[src/rtl/alu_pkg.sv]
// Shared ALU definitions: op codes, result entry layout and op classification.
// Used by the ALU datapath and by the result buffer that drains it.
package alu_pkg;

    localparam logic [3:0] ALU_ADD = 4'b0000;
    localparam logic [3:0] ALU_SUB = 4'b0001;
    localparam logic [3:0] ALU_MUL = 4'b0010;
    localparam logic [3:0] ALU_DIV = 4'b0011;
    localparam logic [3:0] ALU_AND = 4'b0100;
    localparam logic [3:0] ALU_OR  = 4'b0101;
    localparam logic [3:0] ALU_XOR = 4'b0110;
    localparam logic [3:0] ALU_NOR = 4'b0111;
    localparam logic [3:0] ALU_SLL = 4'b1000;
    localparam logic [3:0] ALU_SRL = 4'b1001;
    localparam logic [3:0] ALU_SRA = 4'b1010;
    localparam logic [3:0] ALU_NOT = 4'b1011;

    localparam int ENTRY_W = 68;

    typedef struct packed {
        logic [31:0] zhi;
        logic [31:0] zlo;
        logic [3:0]  op;
    } alu_entry_t;

    typedef enum logic {
        BEAT_LO = 1'b0,
        BEAT_HI = 1'b1
    } beat_t;

    // Multiply and divide produce a meaningful HI word.
    function automatic logic is_wide(input logic [3:0] op);
        return (op == ALU_MUL) || (op == ALU_DIV);
    endfunction

    function automatic logic is_legal(input logic [3:0] op);
        return op <= ALU_NOT;
    endfunction

endpackage

[src/rtl/result_fifo.sv]
// Circular result store with wrapping pointers and an occupancy count.
// Storage is not reset; only pointers and count are cleared.
module result_fifo #(
    parameter int WIDTH = 68,
    parameter int DEPTH = 4
) (
    input  logic                     clk,
    input  logic                     clr,
    input  logic                     push,
    input  logic [WIDTH-1:0]         wdata,
    input  logic                     pop,
    output logic [WIDTH-1:0]         rdata,
    output logic [$clog2(DEPTH):0]   count,
    output logic                     full,
    output logic                     empty
);

    localparam int AW = $clog2(DEPTH);
    localparam logic [AW:0] CAP = (AW + 1)'(DEPTH);

    logic [WIDTH-1:0] mem [DEPTH];
    logic [AW-1:0]    wptr;
    logic [AW-1:0]    rptr;
    logic             do_push;
    logic             do_pop;

    assign full    = (count == CAP);
    assign empty   = (count == '0);
    assign do_push = push & ~full;
    assign do_pop  = pop & ~empty;
    assign rdata   = mem[rptr];

    always_ff @(posedge clk) begin
        if (do_push) begin
            mem[wptr] <= wdata;
        end
    end

    // DEPTH is a power of two, so plain increments wrap modulo DEPTH.
    always_ff @(posedge clk) begin
        if (clr) begin
            wptr  <= '0;
            rptr  <= '0;
            count <= '0;
        end else begin
            if (do_push) begin
                wptr <= wptr + 1'b1;
            end
            if (do_pop) begin
                rptr <= rptr + 1'b1;
            end
            case ({do_push, do_pop})
                2'b10:   count <= count + 1'b1;
                2'b01:   count <= count - 1'b1;
                default: count <= count;
            endcase
        end
    end

endmodule

[src/rtl/alu_result_buffer.sv]
// Buffers ALU results and serializes them onto a 32-bit bus,
// LO beat first, then HI for multiply/divide.
module alu_result_buffer
    import alu_pkg::*;
#(
    parameter int DEPTH = 4
) (
    input  logic                   clk,
    input  logic                   clr,
    input  logic [31:0]            zlo_in,
    input  logic [31:0]            zhi_in,
    input  logic [3:0]             op_in,
    input  logic                   in_valid,
    output logic                   in_ready,
    output logic [31:0]            bus_data,
    output logic                   bus_hi,
    output logic                   bus_last,
    output logic [3:0]             bus_op,
    output logic                   bus_valid,
    input  logic                   bus_ready,
    output logic                   drop_err,
    output logic [$clog2(DEPTH):0] occupancy
);

    logic       full;
    logic       empty;
    logic       accept;
    logic       legal;
    logic       push;
    logic       pop;
    logic       beat_done;
    alu_entry_t wentry;
    alu_entry_t head;
    beat_t      state;

    assign in_ready = ~full;
    assign legal    = is_legal(op_in);
    assign accept   = in_valid & in_ready;
    assign push     = accept & legal;
    assign wentry   = '{zhi: zhi_in, zlo: zlo_in, op: op_in};

    result_fifo #(
        .WIDTH(ENTRY_W),
        .DEPTH(DEPTH)
    ) u_fifo (
        .clk   (clk),
        .clr   (clr),
        .push  (push),
        .wdata (wentry),
        .pop   (pop),
        .rdata (head),
        .count (occupancy),
        .full  (full),
        .empty (empty)
    );

    // Bus fields are forced to zero when nothing is stored.
    assign bus_valid = ~empty;
    assign bus_hi    = bus_valid & (state == BEAT_HI);
    assign bus_data  = !bus_valid ? '0 : (bus_hi ? head.zhi : head.zlo);
    assign bus_op    = bus_valid ? head.op : '0;
    assign bus_last  = bus_valid & (bus_hi | ~is_wide(head.op));
    assign beat_done = bus_valid & bus_ready;
    assign pop       = beat_done & bus_last;

    always_ff @(posedge clk) begin
        if (clr) begin
            state    <= BEAT_LO;
            drop_err <= 1'b0;
        end else begin
            drop_err <= accept & ~legal;
            if (beat_done) begin
                state <= bus_last ? BEAT_LO : BEAT_HI;
            end
        end
    end

endmodule

[config.mk]
export PLATFORM = asap7
export DESIGN_NAME = alu_result_buffer
export DESIGN_NICKNAME = d
export VERILOG_FILES = /design/src/rtl/alu_pkg.sv /design/src/rtl/result_fifo.sv /design/src/rtl/alu_result_buffer.sv
export SDC_FILE = /design/constraint.sdc
export NUM_CORES = 1
export LEC_CHECK = 0
export BUFFER_PORTS_ARGS = -buffer_cell BUFx3_ASAP7_75t_R
export CAP_MARGIN = 30
export CORE_AREA = 1.2 1.2 23.5 23.7
export CORNER = TC
export CTS_CLUSTER_SIZE = 14
export DETAILED_ROUTE_END_ITERATION = 7
export DIE_AREA = 0 0 24.7 24.9
export PLACE_DENSITY = 0.65
export SYNTH_ARGS = -nofsm -noshare
export SYNTH_HDL_FRONTEND = slang
export SYNTH_SLANG_ARGS = --single-unit
[constraint.sdc]
# times in ps, capacitances in fF
create_clock -name clk -period 590 [get_ports clk]
set_input_delay 0 -clock clk [delete_from_list [all_inputs] [get_ports clk]]
set_output_delay 0 -clock clk [all_outputs]
set_load 5 [all_outputs]
==> flow_summary_export.csv, run 1 <==
group,metric,value,unit
worst_setup_path,timing.rr.end,"u_fifo.count[2]$_SDFFE_PP0P_",
timing,finalHoldViolations,0,
worst_setup_path,reg2reg_slack,177,ps
detailed_routing,dr_wl_m4,270,µm
global_route,grt_max_degree,137,
final_layout,fin_cells,2134,
pwr,vdd_drop_max,3.92,mV
synthesis,yosys.cell_types.count,31,
pwr,p_leak,203,nW
floorplan,core-area,493,µm²
timing,setup_tns,0,ps
clock_network,cts_setup_buffers,0,
detailed_routing,final_antenna_net_count,0,
worst_setup_path,cp.required,590,ps
worst_setup_path,startpoint_type,"flip-flop",
floorplan,core.rowCount,82,
clock_network,ctsLongestPathBuffers,3,
synthesis,synthTopCellsByArea,"DFFHQNx1, NOR2x1, AO21x2",
min_path,hold_path_depth,6,
detailed_routing,via_per_inst,6.58,
worst_setup_path,setup.worst_path.class,"reg2out",
clock_network,ctsResizeCount,0,
clock_network,path_clk_slew,13,ps
place,post-dp-hpwl,2230,µm
place,io_buffers,115,
job,maxCapViolations,0,
synthesis,synth.largest_area_cell,"DFFHQNx1",
timing,slew_violations,0,
clock_network,cts_max_level,1,
timing,worst_pin_slew,248,ps
worst_setup_path,crit_fanout,134,
timing,rsz0062_at_grt,"no",
detailed_routing,routed_wirelength,3930,µm
min_path,hold_end,"u_fifo.mem[0][46]$_DFFE_PP_",
timing,finalCritPeriodShare,90.1,%
worst_setup_path,r2r_cells,9,
clock_network,cts_tree,"built",
floorplan,die_height,24.9,µm
min_path,min_from,"zhi_in[10]",
final_layout,fillers,2556,
timing,clock_skew,11.1,ps
final_layout,diodes,0,
global_route,grt_pass1_wl,6280,µm
detailed_routing,dr.pass1.iters,4,
clock_network,cts_inserted_buffers,24,
pwr,cellPowerDensity,11000,nW/µm²
detailed_routing,post_drt_wl_per_cell,1.84,µm
place,gp_congestion,0.520,
pwr,finalPower,2.61,mW
global_route,grt_overflow,0,
worst_setup_path,arrival,532,ps
min_path,hold_class,"in2reg",
clock_network,cts_root_buf,"BUFx8",
synthesis,syn-cell-area,196,µm²
place,placedCellCount,1688,
clock_network,numClockSinks,283,
final_layout,areaGrowthSynthToFinish,20.9,%
floorplan,die_w,24.7,µm
floorplan,dieArea,615,µm²
detailed_routing,drt_first_iter_violations,354,
synthesis,ys_seq_elements,283,
final_layout,layout.nets,2031,
global_route,track_usage,7.58,%
timing,fmax,1.88,GHz
synthesis,syn_area_per_cell,0.130,µm²
final_layout,drive_gt1_share,45.9,%
place,placed_cell_area,199,µm²
synthesis,yosysTopAreaCellShare,42.0,%
synthesis,synthCells,1509,
synthesis,synth_seq_area_share,42.0,%
timing,max-slew-margin-rel,22.4,%
clock_network,worstSkewPairLatency,95,ps
floorplan,start_util,39.8,%
final_layout,fin_area,237,µm²
detailed_routing,wl_m3,1890,µm
clock_network,cts_hold_buffers,346,
detailed_routing,detail_route.wirelength.m2,1640,µm
timing,period_needed,532,ps
detailed_routing,vias,14050,
timing,setup_viol,0,
detailed_routing,drc_errors,0,
floorplan,ioPinCount,116,
synthesis,ys.warnings.count,1,
run_status,outcome,"finished clean",
worst_setup_path,cp-end-kind,"primary output",
global_route,grt_pass1_vias,13079,
synthesis,synth_nets,1581,
## through the flow
stage / hold slack [ps] / setup slack, ps / util, %
after floorplan: -3.13 / 306 / -
after global placement: 15.8 / 206 / 40.3
after detailed placement: 16.3 / 206 / 40.3
after CTS: -70.2 / 98.2 / 47.2
after global routing: 0.268 / 46.3 / 48.2
final: 3.42 / 58.4 / 48.2
## synth_stat cells
| cell | count |
|---|---|
| AND4x1 | 1 |
| OA21x2 | 6 |
| AND2x2 | 8 |
| BUFx3 | 16 |
| XNOR2x2 | 3 |
| AO21x1 | 112 |
| DFFHQNx1 | 283 |
| NOR2x1 | 275 |
| NAND2x2 | 1 |
| OR2x2 | 2 |
| AND5x1 | 1 |
| BUFx2 | 45 |
| BUFx4f | 4 |
| AO211x2 | 3 |
| OA211x2 | 135 |
| AND3x1 | 40 |
| NAND2x1 | 138 |
| AND2x4 | 3 |
| AO221x2 | 1 |
| AOI21x1 | 1 |
| AO221x1 | 1 |
| NOR2x2 | 1 |
| OR3x1 | 67 |
| NOR3x1 | 1 |
| AO21x2 | 160 |
| AOI22x1 | 2 |
| INVx1 | 145 |
| BUFx6f | 27 |
| OAI21x1 | 3 |
| INVx3 | 1 |
| BUFx12f | 23 |
## sequential cells by signal, indices dropped and copies added (netlist names), named ones only
signal	count
state	1
u_fifo.rptr	2
u_fifo.count	3
u_fifo.wptr	2
u_fifo.mem	272
drop_err	1
## critical path, stage by stage, from the launching register on
cell and delay [ps]:
DFFHQNx3 137, BUFx24 75, OA211x2 74, OR3x1 30
AND3x1 21, BUFx3 25
## power by group
group	switching [mW]	leakage [nW]	total, mW	internal (mW)
combinational	0.445	126	1.03	0.589
clock	0.215	12.9	0.502	0.287
sequential	0.155	64.9	1.07	0.914
## how the worst max path moves through the flow
stage	start	endpoint	slack (ps)
CTS	flip-flop	bus_data[17]	98
global route	flip-flop	bus_data[18]	46
floorplan	u_fifo.count[2]$_SDFFE_PP0P_	u_fifo.mem[0][0]$_DFFE_PP_	306
global placement	flip-flop	bus_data[18]	206
detailed placement	flip-flop	bus_data[17]	206
finish	flip-flop	bus_data[18]	58
## per-layer routing
| layer | GRT usage (%) | part of all wire (%) | up-vias |
|---|---|---|---|
| M4 | 1.65 | 6.9 | 110 |
| M1 | - | - | 5856 |
| M2 | 17.8 | 42 | 7559 |
| M6 | 0 | 0 | 0 |
| M3 | 15.8 | 48 | 525 |
| M5 | 1.51 | 3.0 | 0 |
| M7 | 0 | 0 | - |
## cell families after synthesis
logic type,after synthesis,share of synthesized area (%)
compound gates,424,22.5
flops,283,42.0
xor+xnor,3,0.245
simple gates,538,24.2
buf+inv,261,11.0
## layout by cell type (no fill, tap or decap), types with 2 or more instances in the layout
master,count
NAND2x1,138
AO211x2,3
OR2x2,2
AO21x1,112
BUFx10,7
OA21x2,6
BUFx2,419
BUFx6f,2
AND2x2,8
BUFx16f,21
AO21x2,160
OA211x2,135
AOI22x1,2
DFFHQNx1,280
DFFHQNx2,2
XNOR2x2,3
INVx2,2
BUFx3,121
AND3x1,40
OAI21x1,3
INVx1,143
AND2x4,3
OR3x1,67
BUFx8,3
NOR2x1,275
## cell type report
cell class                 instances  area, µm²  area share (%)
multi-input combinational        965       92.2            38.9
sequential                       283       82.6            34.8
timing repair buffer             539       42.4            17.9
clock buffer                      35       8.19            3.45
inverter                         146       6.44            2.72
tap                              164       4.78            2.02
clock inverter                     2      0.700           0.295
Note: power is estimated with default switching activity, not from simulation.
==> inputs of run 2 (changes only) <==
Settings changed: CORE_AREA 1.2 1.2 23.5 23.7 to 1 1 23.3 23.5, DIE_AREA 0 0 24.7 24.9 to 0 0 24.3 24.5, MAX_ROUTING_LAYER from default to M5, PLACE_DENSITY 0.65 to default.
==> run 2 against run 1 <==
Count of clock-buffer cells in the layout is 1 lower. Setup slack gained 63 ps. Non-clock buffer count up 7. Largest cell class unchanged. Critical endpoint is now bus_data[13].
==> flow_summary_export.csv, run 2 (same netlist as run 1, synthesis figures left out) <==
group,metric,value,unit
clock_network,cts_max_level,1,
clock_network,path_clk_slew,13,ps
place,gp_congestion,0.551,
final_layout,layout_common_cells,"BUFx2, DFFHQNx1, NOR2x1",
timing,worst_pin_slew,269,ps
pwr,sequentialPowerShare,40.9,%
clock_network,worstSkewPairLatency,95,ps
detailed_routing,dr.pass1.iters,4,
place,post-dp-hpwl,2180,µm
global_route,grt_pass1_vias,13085,
pwr,p_switching,0.813,mW
pwr,comb_power_share,40.0,%
floorplan,core-area,499,µm²
run_status,outcome,"finished clean",
worst_setup_path,critPathSlowestCell,"DFFHQNx3",
floorplan,die_height,24.5,µm
clock_network,cts_tree,"built",
final_layout,areaGrowthSynthToFinish,20.9,%
worst_setup_path,cp-end-kind,"primary output",
detailed_routing,via_per_inst,6.52,
detailed_routing,final_antenna_net_count,0,
detailed_routing,routed_wirelength,3950,µm
final_layout,fin_area,237,µm²
detailed_routing,wl_m3,1920,µm
pwr,finalPower,2.60,mW
clock_network,cts_setup_buffers,0,
place,placed_cell_area,198,µm²
worst_setup_path,crit_family,"flip-flops",
worst_setup_path,r2r-start,"state$_SDFFE_PP0P_",
clock_network,cts_inserted_buffers,24,
final_layout,diodes,0,
floorplan,ioPinCount,116,
pwr,p_sw_share,31.3,%
worst_setup_path,r2r_cells,9,
job,maxCapViolations,0,
final_layout,largest_reg_flops,272,
place,io_buffers,115,
worst_setup_path,crit_chain,"BUFx10 > OA211x2 > OR3x1 > AND3x1 > BUFx3",
pwr,p_leak,203,nW
clock_network,cts_root_buf,"BUFx8",
global_route,grt_pass1_wl,6250,µm
clock_network,cts_hold_buffers,348,
detailed_routing,drc_errors,0,
detailed_routing,dr_wl_m4,253,µm
floorplan,core.rowCount,83,
worst_setup_path,crit_path_end,"bus_data[13]",
pwr,cellPowerDensity,10900,nW/µm²
final_layout,drive_gt1_share,46.1,%
detailed_routing,vias,13975,
final_layout,layout_commonest_cell,"BUFx2",
timing,finalHoldViolations,0,
final_layout,layout.nets,2038,
worst_setup_path,path_buf_inv,2,
pwr,p_int,1.78,mW
clock_network,ctsLongestPathBuffers,3,
floorplan,die_w,24.3,µm
worst_setup_path,startpoint_type,"flip-flop",
worst_setup_path,path_depth,5,
clock_network,numClockSinks,283,
final_layout,fillers,2660,
final_layout,top_register,"u_fifo.mem",
min_path,hold_class,"in2reg",
worst_setup_path,critPathMaxStageDelay,93,ps
floorplan,dieArea,595,µm²
worst_setup_path,timing.rr.end,"u_fifo.count[2]$_SDFFE_PP0P_",
detailed_routing,drt_first_iter_violations,306,
floorplan,start_util,39.4,%
min_path,hold_path_depth,6,
pwr,clkPwrFrac,19.1,%
worst_setup_path,setup.worst_path.class,"reg2out",
detailed_routing,post_drt_wl_per_cell,1.84,µm
pwr,vdd_drop_max,3.63,mV
global_route,grt_overflow,0,
worst_setup_path,reg2reg_slack,174,ps
timing,max-slew-margin-rel,16.0,%
timing,slew_violations,0,
timing,period_needed,469,ps
timing,finalCritPeriodShare,79.4,%
final_layout,largestRegisters,"u_fifo.mem: 272 flops, u_fifo.count: 3 flops",
worst_setup_path,arrival,469,ps
timing,setup_viol,0,
timing,fmax,2.13,GHz
timing,rsz0062_at_grt,"no",
timing,clock_skew,10.6,ps
global_route,grt_max_degree,141,
worst_setup_path,crit_fanout,120,
detailed_routing,detail_route.wirelength.m2,1680,µm
timing,setup_tns,0,ps
global_route,track_usage,10.3,%
clock_network,ctsResizeCount,0,
worst_setup_path,cp.required,590,ps
run 2: worst min-delay path by stage:
stage / slack (ps) / from / endpoint
after CTS: -70 / zlo_in[13] / u_fifo.mem[3][17]$_DFFE_PP_
after global routing: 0.6 / zhi_in[15] / u_fifo.mem[1][51]$_DFFE_PP_
after detailed placement: 17 / clr / u_fifo.wptr[0]$_SDFFE_PP0P_
after global placement: 17 / clr / u_fifo.wptr[0]$_SDFFE_PP0P_
after floorplan: -3 / clr / u_fifo.wptr[0]$_SDFFE_PP0P_
final: 3 / zhi_in[4] / u_fifo.mem[3][40]$_DFFE_PP_
run 2: worst register-to-register path, stage by stage, from the launching register on:
cell	delay, ps
DFFHQNx1	49
BUFx3	62
INVx2	96
OR3x1	67
OA21x2	31
BUFx2	23
NAND2x1	11
BUFx2	18
AND4x1	28
BUFx2	19
run 2: area by class of cell:
class | instances | area (µm²) | area share [%]
clock buffer | 34 | 7.99 | 3.37
clock inverter | 2 | 0.700 | 0.295
timing repair buffer | 546 | 42.5 | 17.9
inverter | 146 | 6.44 | 2.72
multi-input combinational | 965 | 92.2 | 38.9
tap | 166 | 4.84 | 2.04
sequential | 283 | 82.6 | 34.8
run 2: metrics by stage:
| step | hold WS [ps] | setup slack (ps) | util (%) | cells |
|---|---|---|---|---|
| after floorplan | -3.13 | 306 | - | 1509 |
| after global placement | 16.6 | 206 | 39.8 | 1693 |
| after detailed placement | 16.6 | 207 | 39.8 | 1693 |
| after CTS | -69.6 | 130 | 46.6 | 2077 |
| after global routing | 0.572 | 110 | 47.6 | 2142 |
| final | 3.30 | 121 | 47.6 | 2142 |
run 2: layer usage:
metal	share of wire [%]	up-vias	global-route usage (%)
M1	-	5869	-
M2	42	7504	18.8
M3	49	495	16.7
M4	6.4	107	1.66
M5	2.5	0	1.24
M6	0	0	-
M7	0	-	-
run 2: power groups by stage:
stage               sequential (mW)  combinational [mW]  clock, mW
global placement               1.08               0.950          0
finish                         1.06                1.04      0.495
global route                   1.07                1.09      0.522
floorplan                      1.07               0.825          0
detailed placement             1.08               0.955          0
CTS                            1.06                1.03      0.504
==> inputs of run 3 (changes only) <==
Clock period 590 ps to 470 ps, I/O delays scaled along.
==> run 3 against run 2 <==
Count of clock-buffer cells in the layout is the same. Total power grew 26%. Sequential cell count is the same. Via count shrank 1.1%. Sequential power grew 25%.
==> flow_summary_export.csv, run 3 (same netlist as run 1, synthesis figures left out) <==
group,metric,value,unit
floorplan,die_height,24.5,µm
job,maxCapViolations,0,
final_layout,drive_gt1_share,46.0,%
place,io_buffers,115,
global_route,grt_max_degree,101,
clock_network,ctsLongestPathBuffers,3,
worst_setup_path,r2r-start,"u_fifo.count[0]$_SDFFE_PP0P_",
worst_setup_path,crit_fanout,100,
min_path,hold_path_depth,6,
timing,slew_violations,0,
timing,worst_pin_slew,236,ps
worst_setup_path,crit_family,"flip-flops",
final_layout,largestRegisters,"u_fifo.mem: 272 flops, u_fifo.count: 3 flops",
detailed_routing,drt_first_iter_violations,297,
timing,setup_viol,0,
worst_setup_path,critPathSlowestCell,"DFFHQNx3",
timing,setup_tns,0,ps
final_layout,largest_reg_flops,272,
place,gp_congestion,0.543,
clock_network,ctsResizeCount,0,
clock_network,path_clk_slew,14,ps
place,placedCellCount,1700,
worst_setup_path,crit_chain,"BUFx10 > OA211x2 > OR3x1 > AND3x1 > BUFx3",
timing,setup_slack,7.27,ps
global_route,grtUsagem3,16.4,%
min_path,min_from,"zhi_in[0]",
timing,period_needed,463,ps
detailed_routing,via_per_inst,6.46,
detailed_routing,dr.pass1.iters,4,
pwr,clkPwrFrac,19.2,%
floorplan,dieArea,595,µm²
final_layout,top_register,"u_fifo.mem",
final_layout,fillers,2599,
pwr,finalPower,3.27,mW
worst_setup_path,arrival,463,ps
timing,clock_skew,9.42,ps
pwr,p_sw_share,31.1,%
timing,max-slew-margin-rel,26.3,%
floorplan,start_util,39.4,%
run_status,outcome,"finished clean",
worst_setup_path,cp.required,470,ps
min_path,hold_end,"u_fifo.mem[0][36]$_DFFE_PP_",
pwr,p_leak,204,nW
clock_network,cts_max_level,1,
pwr,vdd_drop_max,6.07,mV
worst_setup_path,critPathMaxStageDelay,98,ps
final_layout,areaGrowthSynthToFinish,20.9,%
place,pre_cts_ws,127,ps
timing,finalCritPeriodShare,98.5,%
clock_network,worstSkewPairLatency,93,ps
pwr,p_switching,1.02,mW
clock_network,numClockSinks,283,
clock_network,cts_root_buf,"BUFx8",
worst_setup_path,reg2reg_slack,95,ps
detailed_routing,drc_errors,0,
pwr,sequentialPowerShare,40.8,%
detailed_routing,post_drt_wl_per_cell,1.81,µm
global_route,grt_pass1_wl,6190,µm
worst_setup_path,timing.rr.end,"u_fifo.mem[1][48]$_DFFE_PP_",
pwr,cellPowerDensity,13800,nW/µm²
clock_network,cts_tree,"built",
pwr,p_int,2.25,mW
global_route,grt_overflow,0,
global_route,use_m2,18.6,%
timing,fmax,2.16,GHz
pwr,comb_power_share,39.9,%
detailed_routing,final_antenna_net_count,0,
final_layout,layout.nets,2036,
final_layout,layout_commonest_cell,"BUFx2",
global_route,grt_pass1_vias,13153,
worst_setup_path,setup.worst_path.class,"reg2out",
final_layout,diodes,0,
timing,finalHoldViolations,0,
final_layout,fin_cells,2139,
global_route,m4_usage,1.58,%
worst_setup_path,path_buf_inv,2,
global_route,grt_busiest_layer,"M2",
min_path,hold_class,"in2reg",
place,post-dp-hpwl,2170,µm
floorplan,die_w,24.3,µm
timing,rsz0062_at_grt,"no",
worst_setup_path,startpoint_type,"flip-flop",
floorplan,ioPinCount,116,
worst_setup_path,r2r_cells,8,
floorplan,core.rowCount,83,
detailed_routing,routed_wirelength,3870,µm
global_route,track_usage,10.2,%
final_layout,layout_common_cells,"BUFx2, DFFHQNx1, NOR2x1",
final_layout,fin_area,237,µm²
worst_setup_path,cp-end-kind,"primary output",
place,placed_cell_area,199,µm²
floorplan,core-area,499,µm²
detailed_routing,vias,13819,
clock_network,cts_inserted_buffers,24,
run 3: cell types whose count changed in the layout (fill, tap and decap cells not counted):
cell	delta
BUFx3	+3
BUFx16f	+1
CKINVDCx11	-1
BUFx6f	+7
BUFx2	-11
BUFx10	-2
run 3: how the worst max path moves through the flow:
stage | endpoint | cells after the start
finish | bus_data[15] | 5
global route | bus_data[15] | 5
detailed placement | u_fifo.mem[1][10]$_DFFE_PP_ | 6
floorplan | u_fifo.mem[0][0]$_DFFE_PP_ | 8
global placement | u_fifo.mem[1][15]$_DFFE_PP_ | 6
CTS | bus_data[18] | 5
run 3: through the flow:
stage / utilization (%) / hold WS, ps
after global placement: 39.9 / 16.3
after global routing: 47.6 / 0.181
after detailed placement: 39.9 / 16.2
after CTS: 46.8 / -68.1
final: 47.6 / 2.09
after floorplan: - / -3.13
run 3: power groups by stage:
stage               sequential (mW)  clock (mW)  combinational, mW
finish                         1.33       0.628               1.30
global placement               1.35           0               1.19
floorplan                      1.34           0               1.04
detailed placement             1.35           0               1.19
global route                   1.35       0.662               1.37
CTS                            1.34       0.638               1.30
run 3: final cells by class:
| class | instances | area (µm²) | area share [%] |
|---|---|---|---|
| Clock buffer | 34 | 8.24 | 3.47 |
| Multi-Input combinational cell | 965 | 92.2 | 38.9 |
| Clock inverter | 1 | 0.321 | 0.135 |
| Inverter | 146 | 6.44 | 2.72 |
| Tap cell | 166 | 4.84 | 2.04 |
| Timing Repair Buffer | 544 | 42.6 | 18.0 |
| Sequential cell | 283 | 82.6 | 34.8 |
run 3: layer usage:
metal | up-vias | wire [µm]
M1 | 5864 | -
M2 | 7467 | 1720
M3 | 402 | 1840
M4 | 86 | 208
M5 | 0 | 95
M6 | 0 | 0
M7 | - | 0
run 3: tightest hold or removal path: stages:
cell and delay, ps:
BUFx2 15, BUFx2 17, BUFx2 17, BUFx3 16, BUFx2 21, AO21x1 21
run 3: repair_timing:
action	4_1_cts	5_1_grt
setup buffers	0	1
setup endpoints to repair	0	4
hold buffers	348	55
endpoints found under the hold margin	283	60
